==> src/rtl/canvas_draw_scheduler.sv <==
// Canvas write-port scheduler: turns brush-stamp and full-clear requests into one registered pixel write per clock.
// Optional CLEAR_PREEMPT_EN lets a clear request abort a stamp in progress.
module canvas_draw_scheduler #(
  parameter int COLOR_BITS = 2,
  parameter int WIDTH      = 100,
  parameter int HEIGHT     = 100,
  parameter int BRUSH      = 3
) (
  input  logic                  clk,
  input  logic                  rst,
  input  logic                  stamp_req,
  input  logic [9:0]            stamp_x,
  input  logic [9:0]            stamp_y,
  input  logic [COLOR_BITS-1:0] stamp_color,
  input  logic                  clear_req,
  input  logic [COLOR_BITS-1:0] clear_color,
  output logic                  stamp_ack,
  output logic                  clear_ack,
  output logic                  busy,
  output logic                  done,
  output logic [9:0]            writeX,
  output logic [9:0]            writeY,
  output logic                  write_enable,
  output logic [COLOR_BITS-1:0] write_color
);

  typedef enum logic [1:0] {IDLE, STAMP, CLEAR} state_t;

  localparam logic [10:0] WIDTH_11  = 11'(WIDTH);
  localparam logic [10:0] HEIGHT_11 = 11'(HEIGHT);
  localparam logic [9:0]  CLR_LAST_X = 10'(WIDTH - 1);
  localparam logic [9:0]  CLR_LAST_Y = 10'(HEIGHT - 1);
  localparam logic [9:0]  STP_LAST   = 10'(BRUSH - 1);

  state_t                  state, state_d;
  logic [9:0]              x0, y0, cnt_x, cnt_y;
  logic [COLOR_BITS-1:0]   color_q;
  logic                    fin;      // every pixel of the operation has been issued

  logic                    abort, issuing, at_end, row_end;
  logic [9:0]              last_x, last_y;
  logic [10:0]             sum_x, sum_y;
  logic                    stamp_ack_d, clear_ack_d, busy_d, done_d, we_d;
  logic [9:0]              write_x_d, write_y_d;
  logic [COLOR_BITS-1:0]   write_color_d;

  // State, counters and registered outputs.
  always_ff @(posedge clk) begin
    // NOTE: sequential state uses non-blocking assignments so every register samples pre-edge values.
    if (rst) begin
      state        <= IDLE;
      x0           <= '0;
      y0           <= '0;
      cnt_x        <= '0;
      cnt_y        <= '0;
      color_q      <= '0;
      fin          <= 1'b0;
      stamp_ack    <= 1'b0;
      clear_ack    <= 1'b0;
      busy         <= 1'b0;
      done         <= 1'b0;
      write_enable <= 1'b0;
      writeX       <= '0;
      writeY       <= '0;
      write_color  <= '0;
    end else begin
      state        <= state_d;
      stamp_ack    <= stamp_ack_d;
      clear_ack    <= clear_ack_d;
      busy         <= busy_d;
      done         <= done_d;
      write_enable <= we_d;
      writeX       <= write_x_d;
      writeY       <= write_y_d;
      write_color  <= write_color_d;
      if (clear_ack_d) begin
        color_q <= clear_color;
        cnt_x   <= '0;
        cnt_y   <= '0;
        fin     <= 1'b0;
      end else if (stamp_ack_d) begin
        x0      <= stamp_x;
        y0      <= stamp_y;
        color_q <= stamp_color;
        cnt_x   <= '0;
        cnt_y   <= '0;
        fin     <= 1'b0;
      end else if (issuing) begin
        fin <= at_end;
        if (row_end) begin
          cnt_x <= '0;
          cnt_y <= cnt_y + 10'd1;
        end else begin
          cnt_x <= cnt_x + 10'd1;
        end
      end
    end
  end

  // Next-state logic.
  always_comb begin
    // NOTE: every combinational output gets a default first so no latch is inferred.
    state_d = state;
`ifdef CLEAR_PREEMPT_EN
    abort = (state == STAMP) && clear_req;
`else
    abort = 1'b0;
`endif
    case (state)
      IDLE: begin
        if (clear_req)      state_d = CLEAR;
        else if (stamp_req) state_d = STAMP;
      end
      STAMP: begin
        if (abort)    state_d = CLEAR;
        else if (fin) state_d = IDLE;
      end
      CLEAR: begin
        if (fin) state_d = IDLE;
      end
      default: state_d = IDLE;
    endcase
  end

  // Output and datapath logic; values here are registered on the next edge.
  always_comb begin
    last_x  = (state == CLEAR) ? CLR_LAST_X : STP_LAST;
    last_y  = (state == CLEAR) ? CLR_LAST_Y : STP_LAST;
    row_end = (cnt_x == last_x);
    at_end  = row_end && (cnt_y == last_y);
    issuing = (state != IDLE) && !fin && !abort;

    // Stamp coordinates are summed in 11 bits so an off-canvas pixel can never alias onto the canvas.
    sum_x = (state == STAMP) ? ({1'b0, x0} + {1'b0, cnt_x}) : {1'b0, cnt_x};
    sum_y = (state == STAMP) ? ({1'b0, y0} + {1'b0, cnt_y}) : {1'b0, cnt_y};

    stamp_ack_d   = (state == IDLE) && !clear_req && stamp_req;
    clear_ack_d   = ((state == IDLE) && clear_req) || abort;
    busy_d        = issuing;
    done_d        = (state != IDLE) && fin && !abort;
    we_d          = issuing && (sum_x < WIDTH_11) && (sum_y < HEIGHT_11);
    write_x_d     = issuing ? sum_x[9:0] : writeX;
    write_y_d     = issuing ? sum_y[9:0] : writeY;
    write_color_d = issuing ? color_q : write_color;
  end

endmodule
==> config.mk <==
export PLATFORM = asap7
export DESIGN_NAME = canvas_draw_scheduler
export DESIGN_NICKNAME = d
export VERILOG_FILES = /design/src/rtl/canvas_draw_scheduler.sv
export SDC_FILE = /design/constraint.sdc
export NUM_CORES = 1
export LEC_CHECK = 0
export BUFFER_PORTS_ARGS = -buffer_cell BUFx2_ASAP7_75t_R
export CAP_MARGIN = 20
export CORE_MARGIN = 0.5
export CORE_UTILIZATION = 54
export CORNER = BC
export CTS_BUF_LIST = BUFx8_ASAP7_75t_R BUFx16f_ASAP7_75t_R
export CTS_CLUSTER_DIAMETER = 50
export DETAILED_ROUTE_END_ITERATION = 16
export GPL_TIMING_DRIVEN = 0
export PLACE_DENSITY = 0.88
export SLEW_MARGIN = 20
export SYNTH_ARGS = -nofsm -noshare
export SYNTH_HDL_FRONTEND = slang
export SYNTH_SLANG_ARGS = --single-unit
==> constraint.sdc <==
# times in ps, capacitances in fF
create_clock -name clk -period 310 [get_ports clk]
set_input_delay 77.5 -clock clk [delete_from_list [all_inputs] [get_ports clk]]
set_output_delay 77.5 -clock clk [all_outputs]
set_load 1 [all_outputs]
* Yosys cells after proc, flatten, opt, wreduce, memory -nomap -nowiden *
Index checks and enable logic that the tools add are counted.
Widths: inputs -> output; s select.

word-level totals
  flip-flop bits (word level) = 72
  input port bits = 28
  output and inout port bits = 27
  word-level logic and storage cells = 56

cells by class
  add/subtract/negate cells = 4
  $lt $le $gt $ge = 2
  equality and inequality tests = 6
  muxes and demuxes = 10
  bitwise gates (word level) = 1
  reduce and logical (&&, ||, !) cells = 18

operators with widths
  cell                   number
  $add 10x10->11         2
  $lt 11x7->1 const B    2
  $mux 11                2
  $add 10x1->10 const B  2
  $eq 10x7->1            2
  $mux 10                1
  $mux 2                 5
  $logic_and 1x1->1      8
  $mux 7                 1
  $reduce_and 2->1       3
  $pmux 2 s2             1
  $reduce_bool 2->1      2
  $ne 3x3->1 const B     1
  $reduce_or 3->1        1
  $eq 2x1->1 const B     1
  $eq 2x2->1 const B     1
  $logic_not 1->1        2
  $logic_not 2->1        1
  $ne 2x1->1 const B     1
  $reduce_or 2->1        1
  $not 1->1              1

* Logic depth before layout (Yosys ltp) *
Gate-level depths: netlist of run 1.

  depth in word-level cells = 5
  depth in mapped cells = 12
  gate-level depth less buffers = 11

* Worst setup path after synthesis of run 1 *
No wires, ideal clock.

  kind = flip-flop to flip-flop
  from = register cnt_y[0]
  to = register write_enable
  setup time = 14.9 ps
  arrival = 309.8 ps
  required time = 295.1 ps
  slack = -14.7 ps
  cell stages (with the launch flop) = 13
  buffers on the path = 1
  period minus slack after synthesis = 324.7 ps
  cell sequence = DFFHQNx1 -> BUFx2 -> NOR2x1 -> FAx1 -> FAx1 -> XNOR2x2 -> AND3x1 -> XNOR2x2 -> OA211x2 -> OA21x2 -> OR4x1 -> AND5x1 -> AND5x1

on the way
  word-level cells in the longest chain between the ends = 4

RTL lines
  what                    RTL line  RTL
  from (decl)             36        logic [9:0] x0, y0, cnt_x, cnt_y;
  from (signal assigned)  92        cnt_y <= cnt_y + 10'd1;
  $add 10x10->11          135       sum_y = (state == STAMP) ? ({1'b0, y0} + {1'b0, cnt_y}) : {1'b0, cnt_y};
  $mux 11 *               135
  $lt 11x7->1 *           141       we_d = issuing && (sum_x < WIDTH_11) && (sum_y < HEIGHT_11);
  $logic_and 1x1->1 *     141
  to (signal assigned)    72        write_enable <= we_d;
  to (decl)               23        output logic write_enable,

Every way passes the cells marked *; elsewhere a longest branch is shown, timed or not.
A chain may end at the register's enable or synchronous reset.

* Worst setup path after layout of run 1 *
  from = register y0[0]
  to = register write_enable

on the way
  word-level cells in the longest chain between the ends = 4

RTL lines
  what                    RTL line  RTL
  from (decl)             36
  from (signal assigned)  83        y0 <= stamp_y;
  $add 10x10->11          135
  $mux 11                 135
  $lt 11x7->1             141
  $logic_and 1x1->1       141

No other way between the ends.

==> impl_metrics.toml, run 1 <==
[status]
status = "finished, violations left"
violations = "setup timing"

[finish]
layout.cells.non_filler = 736
nets = 678
final_area_um2 = 80.15
diodes = 0
drive_gt1_frac = 0.4755
syn2layout_area_growth_pct = 13.53

[clock_network]
htree_levels = 3
clkTransAtPathRegs_ps = 12
cts-buffers-inserted = 9
cts_buffer_depth = 2
cts_hold_buf = 0
clkLatencyLatePin_ps = 41
root_buffer = "BUFx8"
cts_tree = "built"
cts_sinks = 72

[route]
ant_nets = 0
drt_iter0_markers = 152
wl_per_cell_um = 2.053
num_vias = 5574
drc = 0
drt_wl_total_um = 1511
dr.pass1.iters = 4
routed_via_density = 7.573

[global_route]
grt_pass1_vias = 5069
gr-usage-m2 = 0.2913
overflow = 0
grt_busiest_layer = "M2"
grt_pass1_wl_um = 2403
grt_usage = 0.1239
grt_max_degree = 13
grt_use_m3 = 0.2535
use_m4 = 0.03160

[sta]
finalMaxSlewViolations = 0
hold_violations = 0
relSlewSlack = 0.8333
fin_skew_ps = 2.342
fin_tns_setup_ps = -2.669
rsz0062_at_grt = "yes"
worstMarginPinSlew_ps = 53.36
final-setup-viol-count = 1
min_period_over_period = 1.009
fin_ws_ps = -2.669
timing.final.crit_period_ps = 312.7
fmax_mhz = 3198
hold-worst-slack_ps = 40.91

[logic_synthesis]
yosys-top-cells-area = "DFFHQNx1 (30%), OA211x2 (6.8%), INVx1 (4.2%)"
synth_most_common_cell = "DFFHQNx1"
synth_area_um2 = 70.60
synthFlopType = "DFFHQNx1"
syn_inst = 573
synth_seq_area_share = 0.2974
synth_top_cells_by_count = "DFFHQNx1 (72), INVx1 (68), OA211x2 (41)"
syn_avg_cell_area_um2 = 0.1232
synthesis.nets = 604
async_reset_ff_frac = 0
synth.top_cell.area_share = 0.2974
yosys.area.top_type = "DFFHQNx1"
synth-seq-cells = 72
synth_cell_types = 47
yosysWarnings = 1

[floorplan]
rows = 42
ios = 55
die_x_um = 12.43
core-area_um2 = 128.6
die_h_um = 12.43
design.die.area_um2 = 154.6
initial_core_util = 0.5490

[worst_setup_path]
worstPathCellList = "NOR2x2 > FAx1 > BUFx3 > MAJx2 > OA221x2 > OA21x2 > OR4x1 > OAI21x1 > AO221x1 > AND5x1 > AND5x1"
worstPathMaxFanout = 4
start_kind = "flop"
crit_path_end_kind = "flop"
cp_slowest_stage_delay_ps = 47
crit_arrival_ps = 344
required_ps = 342
critPathKind = "reg -> reg"
cpMaxStageDelayCell = "DFFHQNx1"
crit_path_frequent_cell = "AND5x1"

[power]
p_leak_uw = 0.05541
powerDensity_nw_per_um2 = 11240
ir_drop_v = 0.003709

[worst_hold_path]
worstHoldPathType = "reg -> reg"

[place]
place_area_um2 = 77.13
port_buffers = 54
dp_hpwl_um = 1138
place_congestion = 0.5606
placed_cells = 711

[flow_run]
maxCapViolations = 0
-- area by class of cell --
class	count	area, µm²
plain buffers	46	3.528
repair buffers	64	4.811
multi-input cells	385	43.03
well taps	84	2.449
flip-flops and latches	72	21.01
inverters	69	3.047
clock buffers	10	1.895
clock inverters	6	0.3791
fillers	597	48.45
-- repair_timing --
item / CTS / global route
hold endpoints to repair: 0 / 0
setup buffers: 6 / 4
resized for setup: 1 / 0
pin swaps: 6 / 7
endpoints found under the setup margin: 3 / 3
-- critical path, delay by kind of cell (launching register included) --
kind                       cells  cell delay [ps]
and+or+nand+nor                4              104
AOI/OAI and AO/OA              4               80
adders and majority gates      2               47
DFF                            1               47
buffers and inverters          1               23
-- cell families (layout without fill, tap and decap cells) --
group / count (synthesis) / in the layout / synth area share
DFF: 72 / 72 / 0.2974
and+or+nand+nor: 202 / 202 / 0.2695
AOI/OAI and AO/OA: 148 / 148 / 0.2608
xor gates and xnor gates: 24 / 24 / 0.05473
adders and majority gates: 11 / 11 / 0.02354
buffers and inverters: 116 / 195 / 0.09397
-- power by group --
group | internal, µW | leakage, µW | switching (µW) | total [µW]
Sequential | 386 | 0.0118 | 14.9 | 400
Combinational | 93.0 | 0.0417 | 99.7 | 193
Clock | 168 | 0.00192 | 140 | 308
Total | 646 | 0.0554 | 255 | 901
-- placed cells by master (no fill, tap or decap), types with 8 or more instances in the layout --
cell and count:
OR2x2 26, MAJx2 8, OA21x2 28, OR4x1 16, NAND2x1 34, AND4x1 8, AO21x1 26, BUFx8 9
AOI211x1 10, XNOR2x2 17, DFFHQNx1 71, OR3x1 24, NOR2x1 11, BUFx2 92, AND3x1 32, AO221x1 8
OA211x2 41, INVx1 68, AND2x2 28, OAI21x1 9, BUFx3 17
-- per-stage QoR --
step	utilization	total power (µW)	setup WS, ps
finish	0.6232	900.8	-2.669
global route	0.6232	918.5	-9.277
CTS	0.6217	897.2	-1.625
detailed placement	0.5998	600.7	-16.20
global placement	0.5998	598.0	-11.29
floorplan	-	557.9	1.347
-- metal layers --
layer  part of all wire  vias to the layer above  wire (µm)
M1                    -                     2137          -
M2                 0.36                     2989        546
M3                 0.49                      411        740
M4                 0.13                       37        199
M5                0.016                        0         24
M6                    0                        0          0
M7                    0                        -          0
-- registers in the layout (all words and copies together) (netlist names), 2 cells and up --
name / flops
cnt_x: 10
cnt_y: 10
color_q: 2
state: 2
writeX: 10
writeY: 10
write_color: 2
x0: 10
y0: 10
-- final timing paths --
| kind | slack (ps) | start | to | cells past startpoint |
|---|---|---|---|---|
| max | -3 | y0[0] | write_enable | 11 |
| min reg2reg | 41 | writeY[5] | writeY[5] | 1 |
| max reg2reg | -3 | y0[0] | write_enable | 11 |
| min | 41 | writeY[5] | writeY[5] | 1 |
Power figures use the tool's default switching activity.
==> run 2, diff against run 1 <==
--- a/config.mk
+++ b/config.mk
@@ -14,6 +14,7 @@
 export CTS_CLUSTER_DIAMETER = 50
 export DETAILED_ROUTE_END_ITERATION = 16
 export GPL_TIMING_DRIVEN = 0
+export MAX_ROUTING_LAYER = M5
 export PLACE_DENSITY = 0.88
 export SLEW_MARGIN = 20
 export SYNTH_ARGS = -nofsm -noshare
==> constraint.sdc (replaced) <==
# times in ps, capacitances in fF
create_clock -name clk -period 310 [get_ports clk]
set_input_delay 31 -clock clk [delete_from_list [all_inputs] [get_ports clk]]
set_output_delay 31 -clock clk [all_outputs]
set_load 1 [all_outputs]
==> run 2 against run 1 <==
  * The flow still finishes with violations (setup timing)
  * Worst hold slack lost 35 ps
  * Routed wire length decreased by 0.53%
  * Clock-buffer cell count unchanged
  * Highest routed layer unchanged
  * Non-clock buffer count is 1 lower
  * Via count down 0.56%
  * Power barely moved
==> impl_metrics.toml, run 2 (synthesized netlist as in run 1, its figures left out) <==
[finish]
layout_common_cells = "BUFx2 (92), DFFHQNx1 (71), INVx1 (68)"
final_common_cell = "BUFx2"
diodes = 0
drive_gt1_frac = 0.4747
nFillCells = 597
seqCellArea_um2 = 21.01
nets = 677
syn2layout_area_growth_pct = 13.40
multi_input_area_um2 = 43.03

[global_route]
overflow = 0
grt_busiest_layer = "M2"
grt_pass1_wl_um = 2401
grt_max_degree = 13
grt_usage = 0.1613
grt_use_m3 = 0.2539
grt_pass1_vias = 5059
use_m4 = 0.03002
gr-usage-m2 = 0.2937

[sta]
worstMarginPinSlew_ps = 52.59
relSlewSlack = 0.8357
hold-worst-slack_ps = 5.512
min_period_over_period = 1.006
final-setup-viol-count = 1
fin_ws_ps = -2.005
timing.final.crit_period_ps = 312.0
fin_tns_setup_ps = -2.005
finalMaxSlewViolations = 0
fmax_mhz = 3205
hold_violations = 0
rsz0062_at_grt = "yes"
fin_skew_ps = 2.585

[floorplan]
ios = 55
core-area_um2 = 128.6
design.die.area_um2 = 154.6
die_h_um = 12.43
rows = 42
initial_core_util = 0.5490
die_x_um = 12.43

[place]
place_congestion = 0.5950
port_buffers = 54
dp_hpwl_um = 1138

[clock_network]
clkLatencyLatePin_ps = 41
clkTransAtPathRegs_ps = 12
root_buffer = "BUFx8"
cts_tree = "built"
cts_sinks = 72
cts_buffer_depth = 2
htree_levels = 3
cts-buffers-inserted = 9
cts_hold_buf = 0

[route]
ant_nets = 0
dr.pass1.iters = 4
drt_iter0_markers = 171
num_vias = 5543
drt_wl_total_um = 1503
drc = 0
routed_via_density = 7.541
wl_per_cell_um = 2.045

[power]
ir_drop_v = 0.003690
p_leak_uw = 0.05531
powerDensity_nw_per_um2 = 11240

[status]
violations = "setup timing"
status = "finished, violations left"

[worst_setup_path]
crit_arrival_ps = 344
start_kind = "flop"
crit_path_frequent_cell = "AND5x1"
required_ps = 342
critPathKind = "reg -> reg"
worstPathMaxFanout = 4
cp_slowest_stage_delay_ps = 47
crit_path_end_kind = "flop"
worstPathCellList = "NOR2x2 > FAx1 > BUFx3 > MAJx2 > OA221x2 > OA21x2 > OR4x1 > OAI21x1 > AO221x1 > AND5x1 > AND5x1"
cpMaxStageDelayCell = "DFFHQNx1"

[flow_run]
maxCapViolations = 0

[worst_hold_path]
worstHoldPathType = "in -> reg"
run 2: worst max-delay path, delay by kind of cell (launching register included):
kind | cells | cell delay, ps
flip-flops | 1 | 47
AND/OR/NAND/NOR | 4 | 104
adder cells (fa/ha/maj) | 2 | 47
AO/OA/AOI/OAI | 4 | 79
buffers and inverters | 1 | 23
run 2: layer usage:
layer | vias up | wire length (µm)
M6 | 0 | 0
M5 | 0 | 23
M3 | 414 | 733
M2 | 2952 | 557
M7 | - | 0
M1 | 2136 | -
M4 | 41 | 189
run 2: cell type report:
cell class,instances,area share
plain buffers,46,0.04407
clock buffers,10,0.02368
clock inverters,6,0.004735
inverters,69,0.03806
multi-input cells,385,0.5374
flip-flops and latches,72,0.2624
well taps,84,0.03060
repair buffers,63,0.05901
run 2: final timing paths:
check	endpoint	start	cells past startpoint	slack, ps
setup / recovery	write_enable	y0[0]	11	-2
hold / removal	writeX[6]	rst	2	6
setup reg to reg	write_enable	y0[0]	11	-2
hold reg to reg	writeY[5]	writeY[5]	1	41
run 2: metrics by stage:
stage	total power (µW)	cells	utilization	worst slack, ps	area, µm²
after floorplan	557.9	573	-	1.347	70.74
after global placement	598.0	711	0.5998	-11.37	77.13
after global routing	918.7	735	0.6226	-9.335	80.06
after CTS	897.2	733	0.6217	-1.711	79.94
after detailed placement	600.7	711	0.5998	-16.26	77.13
final	900.2	735	0.6226	-2.005	80.06
run 2: report_power, final:
part | internal (µW) | leakage, µW | switching (µW)
sequential | 386 | 0.0118 | 14.9
combinational | 93.0 | 0.0416 | 99.3
clock | 167 | 0.00192 | 140
run 2: repair_timing:
item	CTS	global route
gates cloned	0	0
setup buffers	6	3
pin swaps	6	7
gates resized for setup	1	0
setup endpoints to repair	3	3
==> run 3, diff against run 2 <==
--- a/config.mk
+++ b/config.mk
@@ -8,14 +8,15 @@
 export BUFFER_PORTS_ARGS = -buffer_cell BUFx2_ASAP7_75t_R
 export CAP_MARGIN = 20
 export CORE_MARGIN = 0.5
-export CORE_UTILIZATION = 54
+export CORE_UTILIZATION = 40
 export CORNER = BC
 export CTS_BUF_LIST = BUFx8_ASAP7_75t_R BUFx16f_ASAP7_75t_R
 export CTS_CLUSTER_DIAMETER = 50
 export DETAILED_ROUTE_END_ITERATION = 16
 export GPL_TIMING_DRIVEN = 0
 export MAX_ROUTING_LAYER = M5
-export PLACE_DENSITY = 0.88
+export PLACE_DENSITY = 0.72
+export SKIP_CTS_REPAIR_TIMING = 1
 export SLEW_MARGIN = 20
 export SYNTH_ARGS = -nofsm -noshare
 export SYNTH_HDL_FRONTEND = slang
==> run 3 against run 2 <==
  * The flow still finishes with violations (setup timing)
  * Maximum frequency fell by 3.5%
  * Utilization down 16 points
  * Via count is 1.7% lower
  * Cell count rose by 1.9%
  * Critical path type unchanged
==> impl_metrics.toml, run 3 (synthesized netlist as in run 1, its figures left out) <==
[status]
status = "finished, violations left"
violations = "setup timing"

[place]
place_congestion = 0.6039
port_buffers = 54
dp_hpwl_um = 1191
post-place-ws_ps = -17.34
place_area_um2 = 77.54

[worst_setup_path]
start_kind = "flop"
crit_path_end_kind = "flop"
crit_arrival_ps = 356
worstPathCellList = "BUFx6f > NOR2x2 > FAx1 > FAx1 > BUFx3 > XNOR2x2 > AND3x1 > XNOR2x2 > OA211x2 > OA21x2 > OR4x1 > AND5x1 > AND5x1"
worstReg2RegEnd = "write_enable"
reg2reg_from = "cnt_y[0]"
cp_slowest_stage_delay_ps = 39
reg2reg_slack_ps = -13
critPathKind = "reg -> reg"
required_ps = 343
worstPathMaxFanout = 7
cpMaxStageDelayCell = "DFFHQNx1"
r2r_cells = 13

[finish]
final_area_um2 = 81.21
final_util = 0.4640
drive_gt1_frac = 0.4762
nFillCells = 870
syn2layout_area_growth_pct = 15.04
final_common_cell = "BUFx2"
diodes = 0
nets = 677
layout_common_cells = "BUFx2 (92), DFFHQNx1 (71), INVx1 (67)"

[clock_network]
cts_sinks = 72
root_buffer = "BUFx8"
cts_tree = "built"
clkLatencyLatePin_ps = 42
htree_levels = 3
cts_buffer_depth = 2
clkTransAtPathRegs_ps = 15
cts-buffers-inserted = 9

[sta]
fin_skew_ps = 2.769
rsz0062_at_grt = "yes"
worstMarginPinSlew_ps = 71.22
timing.final.crit_period_ps = 323.3
relSlewSlack = 0.7774
fmax_mhz = 3093
finalMaxSlewViolations = 0
final-setup-viol-count = 3
fin_tns_setup_ps = -29.40
hold_violations = 0
fin_ws_ps = -13.31
min_period_over_period = 1.043

[power]
clockPowerShare = 0.395
powerDensity_nw_per_um2 = 12060
p_int_uw = 705.7
p_total_uw = 979.8
p_seq_frac = 0.408
power_frac_comb = 0.197
p_leak_uw = 0.05624
p_sw_uw = 274.1
ir_drop_v = 0.003072
sw_frac_of_total = 0.2797

[floorplan]
rows = 49
ios = 55
die_x_um = 14.28
die_h_um = 14.28
initial_core_util = 0.4033
core-area_um2 = 175.0
design.die.area_um2 = 204.0

[global_route]
grt_max_degree = 15
grt_pass1_wl_um = 2471
grt_pass1_vias = 4973
overflow = 0
grt_usage = 0.1219

[route]
drt_wl_total_um = 1580
drc = 0
wl_m3_um = 752
drt_iter0_markers = 127
num_vias = 5448
m2_length_um = 656
dr.pass1.iters = 4
ant_nets = 0
wl_m4_um = 137
wl_per_cell_um = 2.109
routed_via_density = 7.274

[worst_hold_path]
min-delay-start = "rst"
worstHoldPathType = "in -> reg"
hold_end = "writeX[6]"
hold_depth = 2

[flow_run]
maxCapViolations = 0
[run 3: worst max path at each step]
stage,startpoint,endpoint,slack (ps)
after global routing,cnt_y[0],write_enable,-23
after detailed placement,cnt_y[1],write_enable,-17
after floorplan,cnt_y[0],write_enable,1
after global placement,cnt_y[0],write_enable,-14
after CTS,cnt_y[1],write_enable,-16
final,cnt_y[0],write_enable,-13
[run 3: stage by stage]
step / cells / hold WS (ps)
after floorplan: 573 / 26.26
after detailed placement: 725 / 40.64
after global placement: 725 / 40.59
after global routing: 749 / 3.095
after CTS: 741 / 3.233
final: 749 / 3.438
[run 3: final cells by class]
cell class / count / area [µm²] / area share
flip-flops and latches: 72 / 21.01 / 0.2587
repair buffers: 62 / 4.636 / 0.05709
inverters: 69 / 3.047 / 0.03752
clock buffers: 12 / 2.537 / 0.03124
plain buffers: 47 / 3.674 / 0.04524
well taps: 98 / 2.858 / 0.03519
clock inverters: 4 / 0.4228 / 0.005206
multi-input cells: 385 / 43.03 / 0.5298
[run 3: power groups by stage]
stage / Sequential [µW] / Combinational, µW / Clock, µW
6_report: 400 / 193 / 387
5_1_grt: 401 / 201 / 401
4_1_cts: 400 / 192 / 390
3_5_place_dp: 411 / 191 / 0
3_3_place_gp: 411 / 189 / 0
2_1_floorplan: 409 / 149 / 0
[run 3: metal layers]
metal / vias to the layer above / share of wire / global-route usage
M6: 0 / 0 / -
M1: 2136 / - / -
M3: 321 / 0.48 / 0.1803
M4: 31 / 0.087 / 0.01780
M2: 2960 / 0.42 / 0.2330
M5: 0 / 0.021 / 0.02629
M7: - / 0 / -
[run 3: worst max-delay path: cells and delay by family (launching register included)]
| kind | cells | cell delay, ps |
|---|---|---|
| compound gates | 2 | 36 |
| simple gates | 5 | 93 |
| xor+xnor | 2 | 43 |
| flops | 1 | 39 |
| fa+ha+maj | 2 | 62 |
| buf+inv | 2 | 38 |
